File: src/rtl/pmci_vdm_tx_seq.sv
// PMCI VDM transmit sequencer: polls the flow-control register, streams packet
// dwords into the TX data register, then launches or flushes the VDM buffer.
module pmci_vdm_tx_seq #(
  parameter logic [31:0] FCR_ADDR  = 32'h42000,
  parameter logic [31:0] TXDR_ADDR = 32'h42008,
  parameter int unsigned MIN_DW    = 4,
  parameter int unsigned MAX_DW    = 16,
  parameter int unsigned POLL_MAX  = 1023
) (
  input  logic        clk,
  input  logic        rst,
  input  logic        pkt_valid,
  output logic        pkt_ready,
  input  logic [31:0] pkt_data,
  input  logic        pkt_sop,
  input  logic        pkt_eop,
  output logic        csr_req,
  output logic        csr_wr,
  output logic [31:0] csr_addr,
  output logic [31:0] csr_wdata,
  input  logic        csr_ack,
  input  logic [31:0] csr_rdata,
  output logic        busy,
  output logic        done,
  output logic        err_len,
  output logic        err_tmo,
  output logic [15:0] sent_cnt
);

  localparam int PW = (POLL_MAX < 2) ? 1 : $clog2(POLL_MAX + 1);
  localparam logic [PW-1:0] POLL_LIMIT = PW'(POLL_MAX);
  localparam logic [7:0]    MIN_C      = 8'(MIN_DW);
  localparam logic [7:0]    MAX_C      = 8'(MAX_DW);

  typedef enum logic [2:0] {IDLE, POLL, DATA, LAUNCH, ABORT, DRAIN} state_t;
  typedef enum logic [1:0] {PEND_NONE, PEND_LAUNCH, PEND_ERR} pend_t;

  state_t        state_q, state_d;
  pend_t         pend_q, pend_d;
  logic          csr_req_q, csr_req_d;
  logic          csr_wr_q, csr_wr_d;
  logic [31:0]   csr_addr_q, csr_addr_d;
  logic [31:0]   csr_wdata_q, csr_wdata_d;
  logic [7:0]    dw_cnt_q, dw_cnt_d;
  logic [PW-1:0] poll_cnt_q, poll_cnt_d;
  logic [15:0]   sent_cnt_q, sent_cnt_d;
  logic          err_eop_q, err_eop_d;
  logic          done_q, done_d;
  logic          err_len_q, err_len_d;
  logic          err_tmo_q, err_tmo_d;
  logic          ready_c;
  logic          ack_hit;
  logic [7:0]    cnt_inc;
  logic [PW-1:0] poll_inc;
  logic          unused_rdata;

  // Acks are only meaningful against an access we actually have in flight.
  assign ack_hit      = csr_req_q & csr_ack;
  assign cnt_inc      = dw_cnt_q + 8'd1;
  assign poll_inc     = poll_cnt_q + 1'b1;
  assign unused_rdata = ^csr_rdata[31:1];

  always_ff @(posedge clk) begin
    if (rst) begin
      state_q     <= IDLE;
      pend_q      <= PEND_NONE;
      csr_req_q   <= 1'b0;
      csr_wr_q    <= 1'b0;
      csr_addr_q  <= '0;
      csr_wdata_q <= '0;
      dw_cnt_q    <= '0;
      poll_cnt_q  <= '0;
      sent_cnt_q  <= '0;
      err_eop_q   <= 1'b0;
      done_q      <= 1'b0;
      err_len_q   <= 1'b0;
      err_tmo_q   <= 1'b0;
    end else begin
      state_q     <= state_d;
      pend_q      <= pend_d;
      csr_req_q   <= csr_req_d;
      csr_wr_q    <= csr_wr_d;
      csr_addr_q  <= csr_addr_d;
      csr_wdata_q <= csr_wdata_d;
      dw_cnt_q    <= dw_cnt_d;
      poll_cnt_q  <= poll_cnt_d;
      sent_cnt_q  <= sent_cnt_d;
      err_eop_q   <= err_eop_d;
      done_q      <= done_d;
      err_len_q   <= err_len_d;
      err_tmo_q   <= err_tmo_d;
    end
  end

  always_comb begin
    state_d     = state_q;
    pend_d      = pend_q;
    csr_req_d   = csr_req_q;
    csr_wr_d    = csr_wr_q;
    csr_addr_d  = csr_addr_q;
    csr_wdata_d = csr_wdata_q;
    dw_cnt_d    = dw_cnt_q;
    poll_cnt_d  = poll_cnt_q;
    sent_cnt_d  = sent_cnt_q;
    err_eop_d   = err_eop_q;
    done_d      = 1'b0;
    err_len_d   = 1'b0;
    err_tmo_d   = 1'b0;
    ready_c     = 1'b0;

    unique case (state_q)
      IDLE: begin
        // A stray non-sop word is swallowed; an sop word waits for the poll.
        ready_c = pkt_valid & ~pkt_sop;
        if (pkt_valid && pkt_sop) begin
          state_d     = POLL;
          dw_cnt_d    = '0;
          poll_cnt_d  = '0;
          pend_d      = PEND_NONE;
          err_eop_d   = 1'b0;
          csr_req_d   = 1'b1;
          csr_wr_d    = 1'b0;
          csr_addr_d  = FCR_ADDR;
          csr_wdata_d = '0;
        end
      end

      POLL: begin
        if (ack_hit) begin
          poll_cnt_d = poll_inc;
          if (csr_rdata[0]) begin
            state_d   = DATA;
            csr_req_d = 1'b0;
          end else if (poll_inc == POLL_LIMIT) begin
            state_d   = DRAIN;
            csr_req_d = 1'b0;
            err_tmo_d = 1'b1;
          end
        end
      end

      DATA: begin
        ready_c = ~csr_req_q;
        if (pkt_valid && !csr_req_q) begin
          csr_req_d   = 1'b1;
          csr_wr_d    = 1'b1;
          csr_addr_d  = TXDR_ADDR;
          csr_wdata_d = pkt_data;
          dw_cnt_d    = cnt_inc;
          err_eop_d   = pkt_eop;
          if ((pkt_sop && dw_cnt_q != 8'd0) || (pkt_eop && cnt_inc < MIN_C) ||
              (!pkt_eop && cnt_inc == MAX_C)) begin
            pend_d = PEND_ERR;
          end else if (pkt_eop) begin
            pend_d = PEND_LAUNCH;
          end else begin
            pend_d = PEND_NONE;
          end
        end else if (ack_hit) begin
          csr_req_d = 1'b0;
          pend_d    = PEND_NONE;
          // The follow-on FCR write is issued back-to-back with the last data ack.
          if (pend_q == PEND_LAUNCH) begin
            state_d     = LAUNCH;
            csr_req_d   = 1'b1;
            csr_wr_d    = 1'b1;
            csr_addr_d  = FCR_ADDR;
            csr_wdata_d = {16'h0, dw_cnt_q, 7'h0, 1'b1};
          end else if (pend_q == PEND_ERR) begin
            state_d     = ABORT;
            err_len_d   = 1'b1;
            csr_req_d   = 1'b1;
            csr_wr_d    = 1'b1;
            csr_addr_d  = FCR_ADDR;
            csr_wdata_d = 32'h2;
          end
        end
      end

      LAUNCH: begin
        if (ack_hit) begin
          state_d    = IDLE;
          csr_req_d  = 1'b0;
          done_d     = 1'b1;
          sent_cnt_d = sent_cnt_q + 16'd1;
        end
      end

      ABORT: begin
        if (ack_hit) begin
          csr_req_d = 1'b0;
          state_d   = err_eop_q ? IDLE : DRAIN;
        end
      end

      DRAIN: begin
        ready_c = 1'b1;
        if (pkt_valid && pkt_eop) state_d = IDLE;
      end

      default: state_d = IDLE;
    endcase
  end

  assign pkt_ready = ready_c & ~rst;
  assign busy      = (state_q != IDLE) & ~rst;
  assign csr_req   = csr_req_q;
  assign csr_wr    = csr_wr_q;
  assign csr_addr  = csr_addr_q;
  assign csr_wdata = csr_wdata_q;
  assign done      = done_q;
  assign err_len   = err_len_q;
  assign err_tmo   = err_tmo_q;
  assign sent_cnt  = sent_cnt_q;

endmodule

File: config.mk
export PLATFORM = asap7
export DESIGN_NAME = pmci_vdm_tx_seq
export DESIGN_NICKNAME = d
export VERILOG_FILES = /design/src/rtl/pmci_vdm_tx_seq.sv
export SDC_FILE = /design/constraint.sdc
export NUM_CORES = 1
export LEC_CHECK = 0
export ABC_AREA = 1
export ABC_CLOCK_PERIOD_IN_PS = 670
export BUFFER_PORTS_ARGS = -buffer_cell BUFx2_ASAP7_75t_R
export CELL_PAD_IN_SITES_DETAIL_PLACEMENT = 1
export CELL_PAD_IN_SITES_GLOBAL_PLACEMENT = 1
export CORE_UTILIZATION = 30
export CORNER = BC
export CTS_BUF_LIST = BUFx16f_ASAP7_75t_R
export CTS_CLUSTER_SIZE = 20
export DETAILED_ROUTE_END_ITERATION = 7
export PLACE_DENSITY = 0.63
export SYNTH_ARGS = -nofsm -noshare
export SYNTH_HDL_FRONTEND = slang
export SYNTH_SLANG_ARGS = --single-unit
export TNS_END_PERCENT = 100
File: constraint.sdc
# times in ps, capacitances in fF
create_clock -name clk -period 670 [get_ports clk]
set_input_delay 67 -clock clk [delete_from_list [all_inputs] [get_ports clk]]
set_output_delay 67 -clock clk [all_outputs]
set_load 3 [all_outputs]
File: asap7_excerpts/config.mk
# Excerpt of asap7/config.mk
# The design's config.mk overrides what is set with ?=.
export DONT_USE_CELLS          = *x1p*_ASAP7* *xp*_ASAP7*
export DONT_USE_CELLS          += SDF* ICG*
export IO_PLACER_H             ?= M4
export IO_PLACER_V             ?= M5
export PLACE_DENSITY ?= 0.60
export MIN_ROUTING_LAYER       ?= M2
export MIN_CLK_ROUTING_LAYER   ?= M4
export MAX_ROUTING_LAYER       ?= M7
File: asap7_excerpts/tech.lef
# Excerpt of asap7/lef/asap7_tech_1x_201209.lef
LAYER M2
  TYPE ROUTING ;
  DIRECTION HORIZONTAL ;
  WIDTH 0.018 ;
  PITCH 0.045 0.036 ;
END M2
LAYER M3
  TYPE ROUTING ;
  DIRECTION VERTICAL ;
  PITCH 0.036 ;
  WIDTH 0.018 ;
END M3
LAYER M4
  TYPE ROUTING ;
  DIRECTION HORIZONTAL ;
  PITCH 0.048 ;
  WIDTH 0.024 ;
END M4
LAYER M5
  TYPE ROUTING ;
  DIRECTION VERTICAL ;
  PITCH 0.048 ;
  WIDTH 0.024 ;
END M5
LAYER M6
  TYPE ROUTING ;
  DIRECTION HORIZONTAL ;
  PITCH 0.064 ;
  WIDTH 0.032 ;
END M6
LAYER M7
  TYPE ROUTING ;
  DIRECTION VERTICAL ;
  PITCH 0.064 ;
  WIDTH 0.032 ;
  TYPE ROUTING ;
  DIRECTION VERTICAL ;
END M7
# Excerpt of asap7/lef/asap7sc7p5t_28_R_1x_220121a.lef
SITE asap7sc7p5t
  CLASS CORE ;
  SIZE 0.054 BY 0.270 ;
END asap7sc7p5t
File: asap7_excerpts/setRC.tcl
# Excerpt of asap7/setRC.tcl
# kohm/um and fF/um, for estimates until the routed wires are extracted.
set_layer_rc -layer M2 -resistance 4.62311E-02 -capacitance 1.84542E-01
set_layer_rc -layer M3 -resistance 3.63251E-02 -capacitance 1.53955E-01
set_layer_rc -layer M4 -resistance 2.03083E-02 -capacitance 1.89434E-01
set_layer_rc -layer M5 -resistance 1.93005E-02 -capacitance 1.71593E-01
set_layer_rc -layer M6 -resistance 1.18619E-02 -capacitance 1.76146E-01
set_layer_rc -layer M7 -resistance 1.25311E-02 -capacitance 1.47030E-01
set_wire_rc -signal -resistance 3.23151E-02 -capacitance 1.73323E-01
set_wire_rc -clock -resistance 5.13971E-02 -capacitance 1.44549E-01
File: asap7_excerpts/cells.lib
/* Excerpt of the cell library that the flow read, with its values unchanged. It holds, for a
   selection of cell families, the type with the most total area after synthesis. It also covers
   part of the worst setup path after synthesis. Delay tables are given for some arcs of that path,
   cut to the rows and columns near its slews and loads. Of an arc's conditions, only those that set
   its delay on the path are kept. All files have the units and conditions of the first. Everything
   else is left out. */
/* asap7/lib/NLDM/asap7sc7p5t_AO_RVT_FF_nldm_211120.lib.gz */
library (asap7sc7p5t_AO_RVT_FF_nldm_211120) {
  delay_model : table_lookup;
  capacitive_load_unit (1,ff);
  leakage_power_unit : "1pW";
  time_unit : "1ps";
  voltage_unit : "1V";
  nom_temperature : 0;
  nom_voltage : 0.77;
  operating_conditions (PVT_0P77V_0C) {
    process : 1;
    temperature : 0;
    voltage : 0.77;
  }
  lu_table_template (delay_template_7x7_x1) {
    variable_1 : input_net_transition;
    variable_2 : total_output_net_capacitance;
  }
  cell (AOI21x1_ASAP7_75t_R) {
    area : 0.11664;
    pin (Y) {
      direction : output;
      function : "(!A1 * !B) + (!A2 * !B)";
      timing () {
        related_pin : "B";
        timing_sense : negative_unate;
        timing_type : combinational;
        when : "(A1 * !A2)";
        cell_rise (delay_template_7x7_x1) {
          index_1 ("10, 20");
          index_2 ("2.88, 5.76, 11.52");
          values ( \
            "14.6989, 22.0752, 36.696", \
            "17.8818, 25.2913, 39.8242" \
          );
        }
      }
    }
    pin (A1) {
      direction : input;
      capacitance : 1.23979;
    }
    pin (A2) {
      direction : input;
      capacitance : 1.08977;
    }
    pin (B) {
      direction : input;
      capacitance : 1.24162;
    }
  }
}
/* asap7/lib/NLDM/asap7sc7p5t_INVBUF_RVT_FF_nldm_220122.lib.gz */
library (asap7sc7p5t_INVBUF_RVT_FF_nldm_211120) {
  lu_table_template (delay_template_7x7_x1) {
    variable_1 : input_net_transition;
    variable_2 : total_output_net_capacitance;
  }
  cell (BUFx12f_ASAP7_75t_R) {
    area : 0.26244;
    pin (Y) {
      direction : output;
      function : "A";
      timing () {
        related_pin : "A";
        timing_sense : positive_unate;
        timing_type : combinational;
        cell_fall (delay_template_7x7_x1) {
          index_1 ("20, 40");
          index_2 ("11.52, 23.04, 46.08");
          values ( \
            "18.6264, 21.5805, 26.7748", \
            "23.0763, 26.1282, 31.413" \
          );
        }
      }
    }
    pin (A) {
      direction : input;
      capacitance : 2.60175;
    }
  }
  cell (INVx1_ASAP7_75t_R) {
    area : 0.04374;
    leakage_power () {
      value : 32.6162;
    }
    pin (Y) {
      direction : output;
      function : "!A";
    }
    pin (A) {
      direction : input;
      capacitance : 0.683716;
    }
  }
}
/* asap7/lib/NLDM/asap7sc7p5t_SIMPLE_RVT_FF_nldm_211120.lib.gz */
library (asap7sc7p5t_SIMPLE_RVT_FF_nldm_250407) {
  lu_table_template (delay_template_7x7) {
    variable_1 : input_net_transition;
    variable_2 : total_output_net_capacitance;
  }
  cell (AND3x1_ASAP7_75t_R) {
    area : 0.08748;
    pin (Y) {
      direction : output;
      function : "(A * B * C)";
      timing () {
        related_pin : "A";
        timing_sense : positive_unate;
        timing_type : combinational;
        cell_fall (delay_template_7x7) {
          index_1 ("10, 20, 40");
          index_2 ("0.72, 1.44");
          values ( \
            "11.8677, 13.7837", \
            "14.2767, 16.2625", \
            "17.5378, 19.602" \
          );
        }
      }
    }
    pin (A) {
      direction : input;
      capacitance : 0.653322;
    }
    pin (B) {
      direction : input;
      capacitance : 0.612447;
    }
    pin (C) {
      direction : input;
      capacitance : 0.645417;
    }
  }
  cell (NAND2x1_ASAP7_75t_R) {
    area : 0.08748;
    cell_leakage_power : 73.0228;
    leakage_power () {
      value : 73.0228;
    }
    pin (Y) {
      direction : output;
      function : "(!A) + (!B)";
    }
    pin (A) {
      direction : input;
      capacitance : 1.07898;
    }
    pin (B) {
      direction : input;
      capacitance : 1.08055;
    }
  }
  cell (NOR2x2_ASAP7_75t_R) {
    area : 0.1458;
    pin (Y) {
      direction : output;
      function : "(!A * !B)";
      timing () {
        related_pin : "B";
        timing_sense : negative_unate;
        timing_type : combinational;
        cell_fall (delay_template_7x7) {
          index_1 ("20, 40");
          index_2 ("1.44, 2.88, 5.76, 11.52");
          values ( \
            "8.93499, 11.553, 15.7468, 22.679", \
            "11.2469, 14.6501, 20.1329, 28.7236" \
          );
        }
      }
    }
    pin (A) {
      direction : input;
      capacitance : 2.10831;
    }
    pin (B) {
      direction : input;
      capacitance : 2.22658;
    }
  }
  cell (OR3x2_ASAP7_75t_R) {
    area : 0.10206;
    pin (Y) {
      direction : output;
      function : "(A) + (B) + (C)";
      timing () {
        related_pin : "A";
        timing_sense : positive_unate;
        timing_type : combinational;
        cell_fall (delay_template_7x7) {
          index_1 ("5, 10");
          index_2 ("1.44, 2.88, 5.76");
          values ( \
            "22.7368, 25.6574, 30.3851", \
            "23.9562, 26.8677, 31.597" \
          );
        }
      }
    }
    pin (A) {
      direction : input;
      capacitance : 0.654571;
    }
    pin (B) {
      direction : input;
      capacitance : 0.613134;
    }
    pin (C) {
      direction : input;
      capacitance : 0.643408;
    }
  }
}
/* asap7/lib/NLDM/asap7sc7p5t_SEQ_RVT_FF_nldm_220123.lib */
library (asap7sc7p5t_SEQ_RVT_FF_nldm_220123) {
  cell (DFFHQNx1_ASAP7_75t_R) {
    area : 0.2916;
    leakage_power () {
      value : 150.698;
    }
    pin (QN) {
      direction : output;
      function : "IQN";
    }
    pin (CLK) {
      direction : input;
      capacitance : 0.52201;
    }
    pin (D) {
      direction : input;
      capacitance : 0.62135;
    }
    ff (IQN,IQNN) {
      clocked_on : "CLK";
      next_state : "!D";
    }
  }
}
Yosys cells after proc, flatten, opt, wreduce, memory -nomap -nowiden --
Cells that the tools add are included. W data, S select, Z words.
Word-level totals: register bits after elaboration 109, input port bits 70, output and inout bits 87, logic and storage cells 135
Operators by class: $add $sub $neg 3, order comparisons 1, equal/unequal tests 22, multiplexer cells 58, bitwise gates (word level) 11, reductions and logical operators 27
Operators by type and width (number):
- $mux W32 | 10
- $pmux W32 S2 | 2
- $mux W3 | 12
- $mux W10 | 2
- $pmux W10 S2 | 1
- $mux W1 | 18
- $pmux W3 S6 | 1
- $add A16 B1 Y16 const B | 1
- $mux W8 | 2
- $ne A2 B2 Y1 const B | 8
- $pmux W8 S2 | 1
- $add A10 B1 Y10 const B | 1
- $eq A10 B10 Y1 const B | 1
- $ne A3 B3 Y1 const B | 3
- $reduce_and A3 Y1 | 3
- $reduce_and A9 Y1 | 1
- $add A8 B1 Y8 const B | 1
- $eq A8 B5 Y1 const B | 1
- $lt A8 B3 Y1 const B | 1
- $mux W2 | 4
- $reduce_bool A8 Y1 | 1
- $not A1 Y1 | 7
- $eq A3 B2 Y1 const B | 2
- $eq A3 B3 Y1 const B | 2
- other kinds (23) | 36

Depth between registers and ports, before layout --
depth in word-level cells 8, depth in mapped cells 10, mapped depth without buffers 10

Worst setup path before layout --
Ideal clock, no wire load.
kind register -> register, start point register state_q[2], end point register csr_wdata_q[23], in the netlist csr_wdata[23], library setup time 12.0 ps, data arrival time 215.5 ps, required time 658.0 ps, setup slack 442.5 ps, cell stages (with the launch flop) 10, buffers on the path 1, clock period less this slack 227.5 ps, path through DFFHQNx1 NAND2x2 NOR2x2 AND3x1 OR3x2 AOI21x1 INVx5 BUFx12f AOI22x1 NOR2x2
On the way: longest elaborated chain between the ends 3, elaborated cells between the ends (all ways) 8, classes of those cells eq/ne (4); mux (1); reduce/logical (3)
Ends and longest elaborated chain:
- from (decl) | RTL line 38 | state_t state_q, state_d;
- from (signal assigned) | RTL line 79 | state_q <= state_d;
- $eq A3 B2 Y1 or $logic_not A3 Y1 (tied branches) | RTL line 111 | unique case (state_q)
- $ne A4 B4 Y1 (no source line) (tied with other cells)
- $reduce_and A4 Y1 (no source line)
- to (signal assigned) | RTL line 84 | csr_wdata_q <= csr_wdata_d;
- to (decl) | RTL line 43 | logic [31:0] csr_wdata_q, csr_wdata_d;
Several ways; a longest one is shown, not always the timed one. A chain may end at the register's enable or synchronous reset.

Worst setup path in the final report --
start point input port rst, end point output port pkt_ready
On the way: longest elaborated chain between the ends 2
Ends and longest elaborated chain:
- from (decl) | RTL line 11 | input logic rst,
- $not A1 Y1 | RTL line 205 | assign pkt_ready = ready_c & ~rst;
- $and A1 B1 Y1 | RTL line 205
- to (decl) | RTL line 13 | output logic pkt_ready,
No other way between the ends.

Use of the excerpt's cells after synthesis --
Instances and area:
- DFFHQNx1 | number 79, area 23.036 um^2
- NAND2x1 | number 53, area 4.636 um^2
- INVx1 | number 97, area 4.243 um^2
- AOI21x1 | number 34, area 3.966 um^2
- NOR2x2 | number 22, area 3.208 um^2
- AND3x1 | number 16, area 1.400 um^2
- BUFx12f | number 3, area 0.787 um^2
- OR3x2 | number 1, area 0.102 um^2
- other types (27) | number 246, area 25.457 um^2
- all cells | number 551, area 66.835 um^2

Slew, load and delay along the worst setup path after synthesis --
Ideal clock, no wire load.
Start of the path: kind register -> register, clock arrival at the launching flip-flop 0.0 ps
Arcs:
- DFFHQNx1 | arc CLK to QN, transitions rise to fall, slew at the input 0.0 ps, load capacitance 5.04 fF, cell delay 46.7 ps, output arrival 46.7 ps
- NAND2x2 | arc A to Y, transitions fall to rise, slew at the input 34.9 ps, load capacitance 6.23 fF, cell delay 24.0 ps, output arrival 70.7 ps
- NOR2x2 | arc B to Y, transitions rise to fall, slew at the input 29.1 ps, load capacitance 5.91 fF, cell delay 17.9 ps, output arrival 88.6 ps
- AND3x1 | arc A to Y, transitions fall to fall, slew at the input 26.3 ps, load capacitance 1.31 fF, cell delay 17.0 ps, output arrival 105.6 ps
- OR3x2 | arc A to Y, transitions fall to fall, slew at the input 9.2 ps, load capacitance 3.40 fF, cell delay 27.5 ps, output arrival 133.1 ps
- AOI21x1 | arc B to Y, transitions fall to rise, slew at the input 15.3 ps, load capacitance 6.07 fF, cell delay 24.6 ps, output arrival 157.7 ps
- INVx5 | arc A to Y, transitions rise to fall, slew at the input 40.5 ps, load capacitance 11.95 fF, cell delay 16.8 ps, output arrival 174.4 ps
- BUFx12f | arc A to Y, transitions fall to fall, slew at the input 21.2 ps, load capacitance 11.82 fF, cell delay 19.0 ps, output arrival 193.4 ps
- AOI22x1 | arc A1 to Y, transitions fall to rise, slew at the input 9.9 ps, load capacitance 2.23 fF, cell delay 14.3 ps, output arrival 207.7 ps
- NOR2x2 | arc B to Y, transitions rise to fall, slew at the input 23.1 ps, load capacitance 0.62 fF, cell delay 7.7 ps, output arrival 215.5 ps
At the end point: data arrival time 215.5 ps, required time 658.0 ps, setup slack 442.5 ps

==> results.yml <==
worst_setup_path:
  start_kind: "input pin"
  r2r_cells: 7
  slowest_delay_ps: 89
  critPathSlowestCell: "INVx1"
  rrSetupSlack_ps: 407
  cp-startpoint: "rst"
  crit_path_cell_trace: "BUFx2 -> INVx1 -> AND2x2 -> BUFx2"
  cp_data_arrival_time_ps: 271
  r2r-start: "state_q[2]$_SDFFE_PP0P_"
  crit_fanout: 29
  required_ps: 603
  cp_num_buf_inv: 3
  crit_path_end_kind: "output pin"
  critical_path_class: "input pin to output pin"
  crit_family: "buffers and inverters"
  crit_top_cell: "BUFx2"
  worst_r2r_endpoint: "dw_cnt_q[6]$_SDFFE_PP0P_"
clock_network:
  cts_max_level: 3
  root_buffer: "BUFx16f"
  clk_latency_ps: 39
  numCtsBuffers: 9
  post_cts_resized: 0
  cts_tree: "done"
  postCtsHoldBufs: 0
  path_clk_slew_ps: 9
  cts_max_path_buffers: 2
  postCtsSetupBuffers: 0
  clock_sinks: 79
routing:
  ant_nets: 0
  firstDrtPassIters: 4
  wl_m4_um: 100
  drcViolationCount: 0
  drtIter0Drc: 94
  wl_per_cell_um: 1.89
  num_vias: 4622
  routed_wl_um: 1430
  drt-m2-wl_um: 595
  vias_per_cell: 6.14
  dr_wl_m3_um: 656
power:
  combPwrFrac_pct: 26.8
  seqPwrFrac_pct: 35.2
  p_sw_share_pct: 34.3
  switchingPower_w: 0.000195
  p_per_area_nw_per_um2: 7320
  leakagePower_nw: 48.3
  p_int_w: 0.000374
  clkPwrFrac_pct: 38.0
  ir_drop_v: 0.00231
final_layout:
  multi_input_area_um2: 35.0
  drive_above_1_share_pct: 30.1
  antennaDiodeCount: 0
  finalNetCount: 710
  seq_area_um2: 23.0
  nFillCells: 1321
  utilization_pct: 35.9
  area_growth_pct: 16.3
synthesis:
  synth_area_um2: 66.8
  yosysMostFrequentCell: "INVx1"
  synth_top_flop_cell: "DFFHQNx1"
  synth.top_cells.by_area: "DFFHQNx1 (34%), NAND2x1 (6.9%), INVx1 (6.3%), AOI21x1 (5.9%), NOR2x1 (5.4%)"
  ys_top_cells_by_count: "INVx1 (97), DFFHQNx1 (79), NAND2x1 (53), BUFx2 (42), NOR2x1 (41)"
  synth_area_leader_cell: "DFFHQNx1"
  yosysSeqAreaShare_pct: 34.5
  synth_async_sr_flop_share_pct: 0
  avgSynthCellArea_um2: 0.121
  syn_inst: 551
  synth_top_area_share_pct: 34.5
  ys_ff_latch: 79
  synth.distinct_cells: 35
  synth_warnings: 1
timing:
  timing.fmax_ghz: 2.96
  fin_crit_sh_pct: 50.4
  rsz0062_at_grt: "no"
  tns_ps: 0
  tightest_slew_ps: 169
  max_slew_margin_pct: 47.1
  min_period_ps: 338
  setup_viol: 0
  hold_viol: 0
  skew_ps: 3.04
  slew_violations: 0
grt:
  grt_use_total_pct: 6.17
  grt_max_degree: 35
  grt_pass1_vias: 4607
  overflow: 0
  grt_pass1_wl_um: 2250
die:
  fp.dieArea_um2: 286
  coreArea_um2: 217
  fp-row-count: 54
  die_w_um: 16.9
  die_y_um: 16.9
  initial_core_util_pct: 30.9
  io_pins: 157
placed_design:
  io_buffer_count: 96
  gp_congestion: 0.540
  hpwlAfterDp_um: 1100
hold_path:
  min_to: "sent_cnt[6]$_SDFFE_PP0P_"
  hp-class: "flip-flop to flip-flop"
  hold_depth: 1
  hp-start: "sent_cnt[6]$_SDFFE_PP0P_"
flow_run:
  max_cap_viol_count: 0
run_status:
  status: "complete, no violations"
routing by layer:
metal / up-vias / share of wire, % / track usage [%]
M2: 2434 / 42 / 13.9
M1: 1887 / - / -
M3: 219 / 46 / 11.8
M4: 82 / 7.0 / 2.02
M7: - / 0 / 0
M5: 0 / 5.1 / 2.46
M6: 0 / 0 / 0
stage by stage:
step,cell area (um^2),hold slack [ps],std cells,total power [W],worst slack (ps)
after detailed placement,74.2,39.7,737,0.000358,330
after global routing,77.7,42.5,753,0.000585,316
final,77.7,40.9,753,0.000569,332
after floorplan,68.1,37.6,579,0.000362,442
after CTS,77.7,40.8,753,0.000573,330
after global placement,74.2,39.4,737,0.000358,330
area by class of cell:
type / count / share of cell area (%)
Sequential cell: 79 / 29.6
Timing Repair Buffer: 97 / 9.12
Multi-Input combinational cell: 321 / 45.0
Clock inverter: 6 / 0.432
Clock buffer: 10 / 4.13
Tap cell: 108 / 4.05
Inverter: 103 / 5.97
Tie cell: 29 / 1.63
how the worst max path moves through the flow:
stage	to	cells after the start	slack (ps)
2_1_floorplan	csr_wdata[23]$_SDFFE_PP0P_	9	442
3_5_place_dp	pkt_ready	4	330
5_1_grt	pkt_ready	4	316
4_1_cts	pkt_ready	4	330
3_3_place_gp	pkt_ready	4	330
6_report	pkt_ready	4	332
registers in the layout, indices dropped and copies added, names as in the netlist:
name,flops
csr_addr,2
err_tmo,1
csr_wdata,32
dw_cnt_q,8
csr_req,1
err_len,1
poll_cnt_q,10
state_q,3
sent_cnt,16
pend_q,2
csr_wr,1
done,1
err_eop_q,1
power groups by stage:
stage / clock network (W) / logic (W) / registers (W)
global route: 0.000224 / 0.000161 / 0.000200
global placement: 0 / 0.000154 / 0.000204
floorplan: 0 / 0.000160 / 0.000201
finish: 0.000216 / 0.000153 / 0.000200
CTS: 0.000219 / 0.000155 / 0.000200
detailed placement: 0 / 0.000154 / 0.000204
placed cells by master, fill, tap and decap left out, types with 3 or more instances in the layout:
| cell | n |
|---|---|
| AND5x1 | 3 |
| NOR2x2 | 22 |
| BUFx2 | 96 |
| NOR3x1 | 6 |
| DFFHQNx1 | 79 |
| NAND2x1 | 53 |
| AOI22x1 | 22 |
| AND3x1 | 16 |
| XOR2x2 | 8 |
| BUFx16f | 10 |
| OR3x1 | 4 |
| NAND3x1 | 6 |
| OAI21x1 | 14 |
| AOI21x1 | 34 |
| NAND2x2 | 3 |
| AO21x1 | 24 |
| NOR2x1 | 41 |
| TIELOx1 | 29 |
| INVx1 | 98 |
| OR4x1 | 7 |
| AND2x2 | 23 |
| AO32x1 | 9 |
| INVx2 | 10 |
| OA21x2 | 13 |
cell families (layout without fill, tap and decap cells):
group           count (synthesis)  in the layout  share of synthesized area (%)
compound gates                123            123                           21.5
xor+xnor                        8              8                           1.92
buf+inv                       150            216                           13.1
flops                          79             79                           34.5
other cells                     1             29                         0.0654
simple gates                  190            190                           28.9
Power figures use the tool's default switching activity.
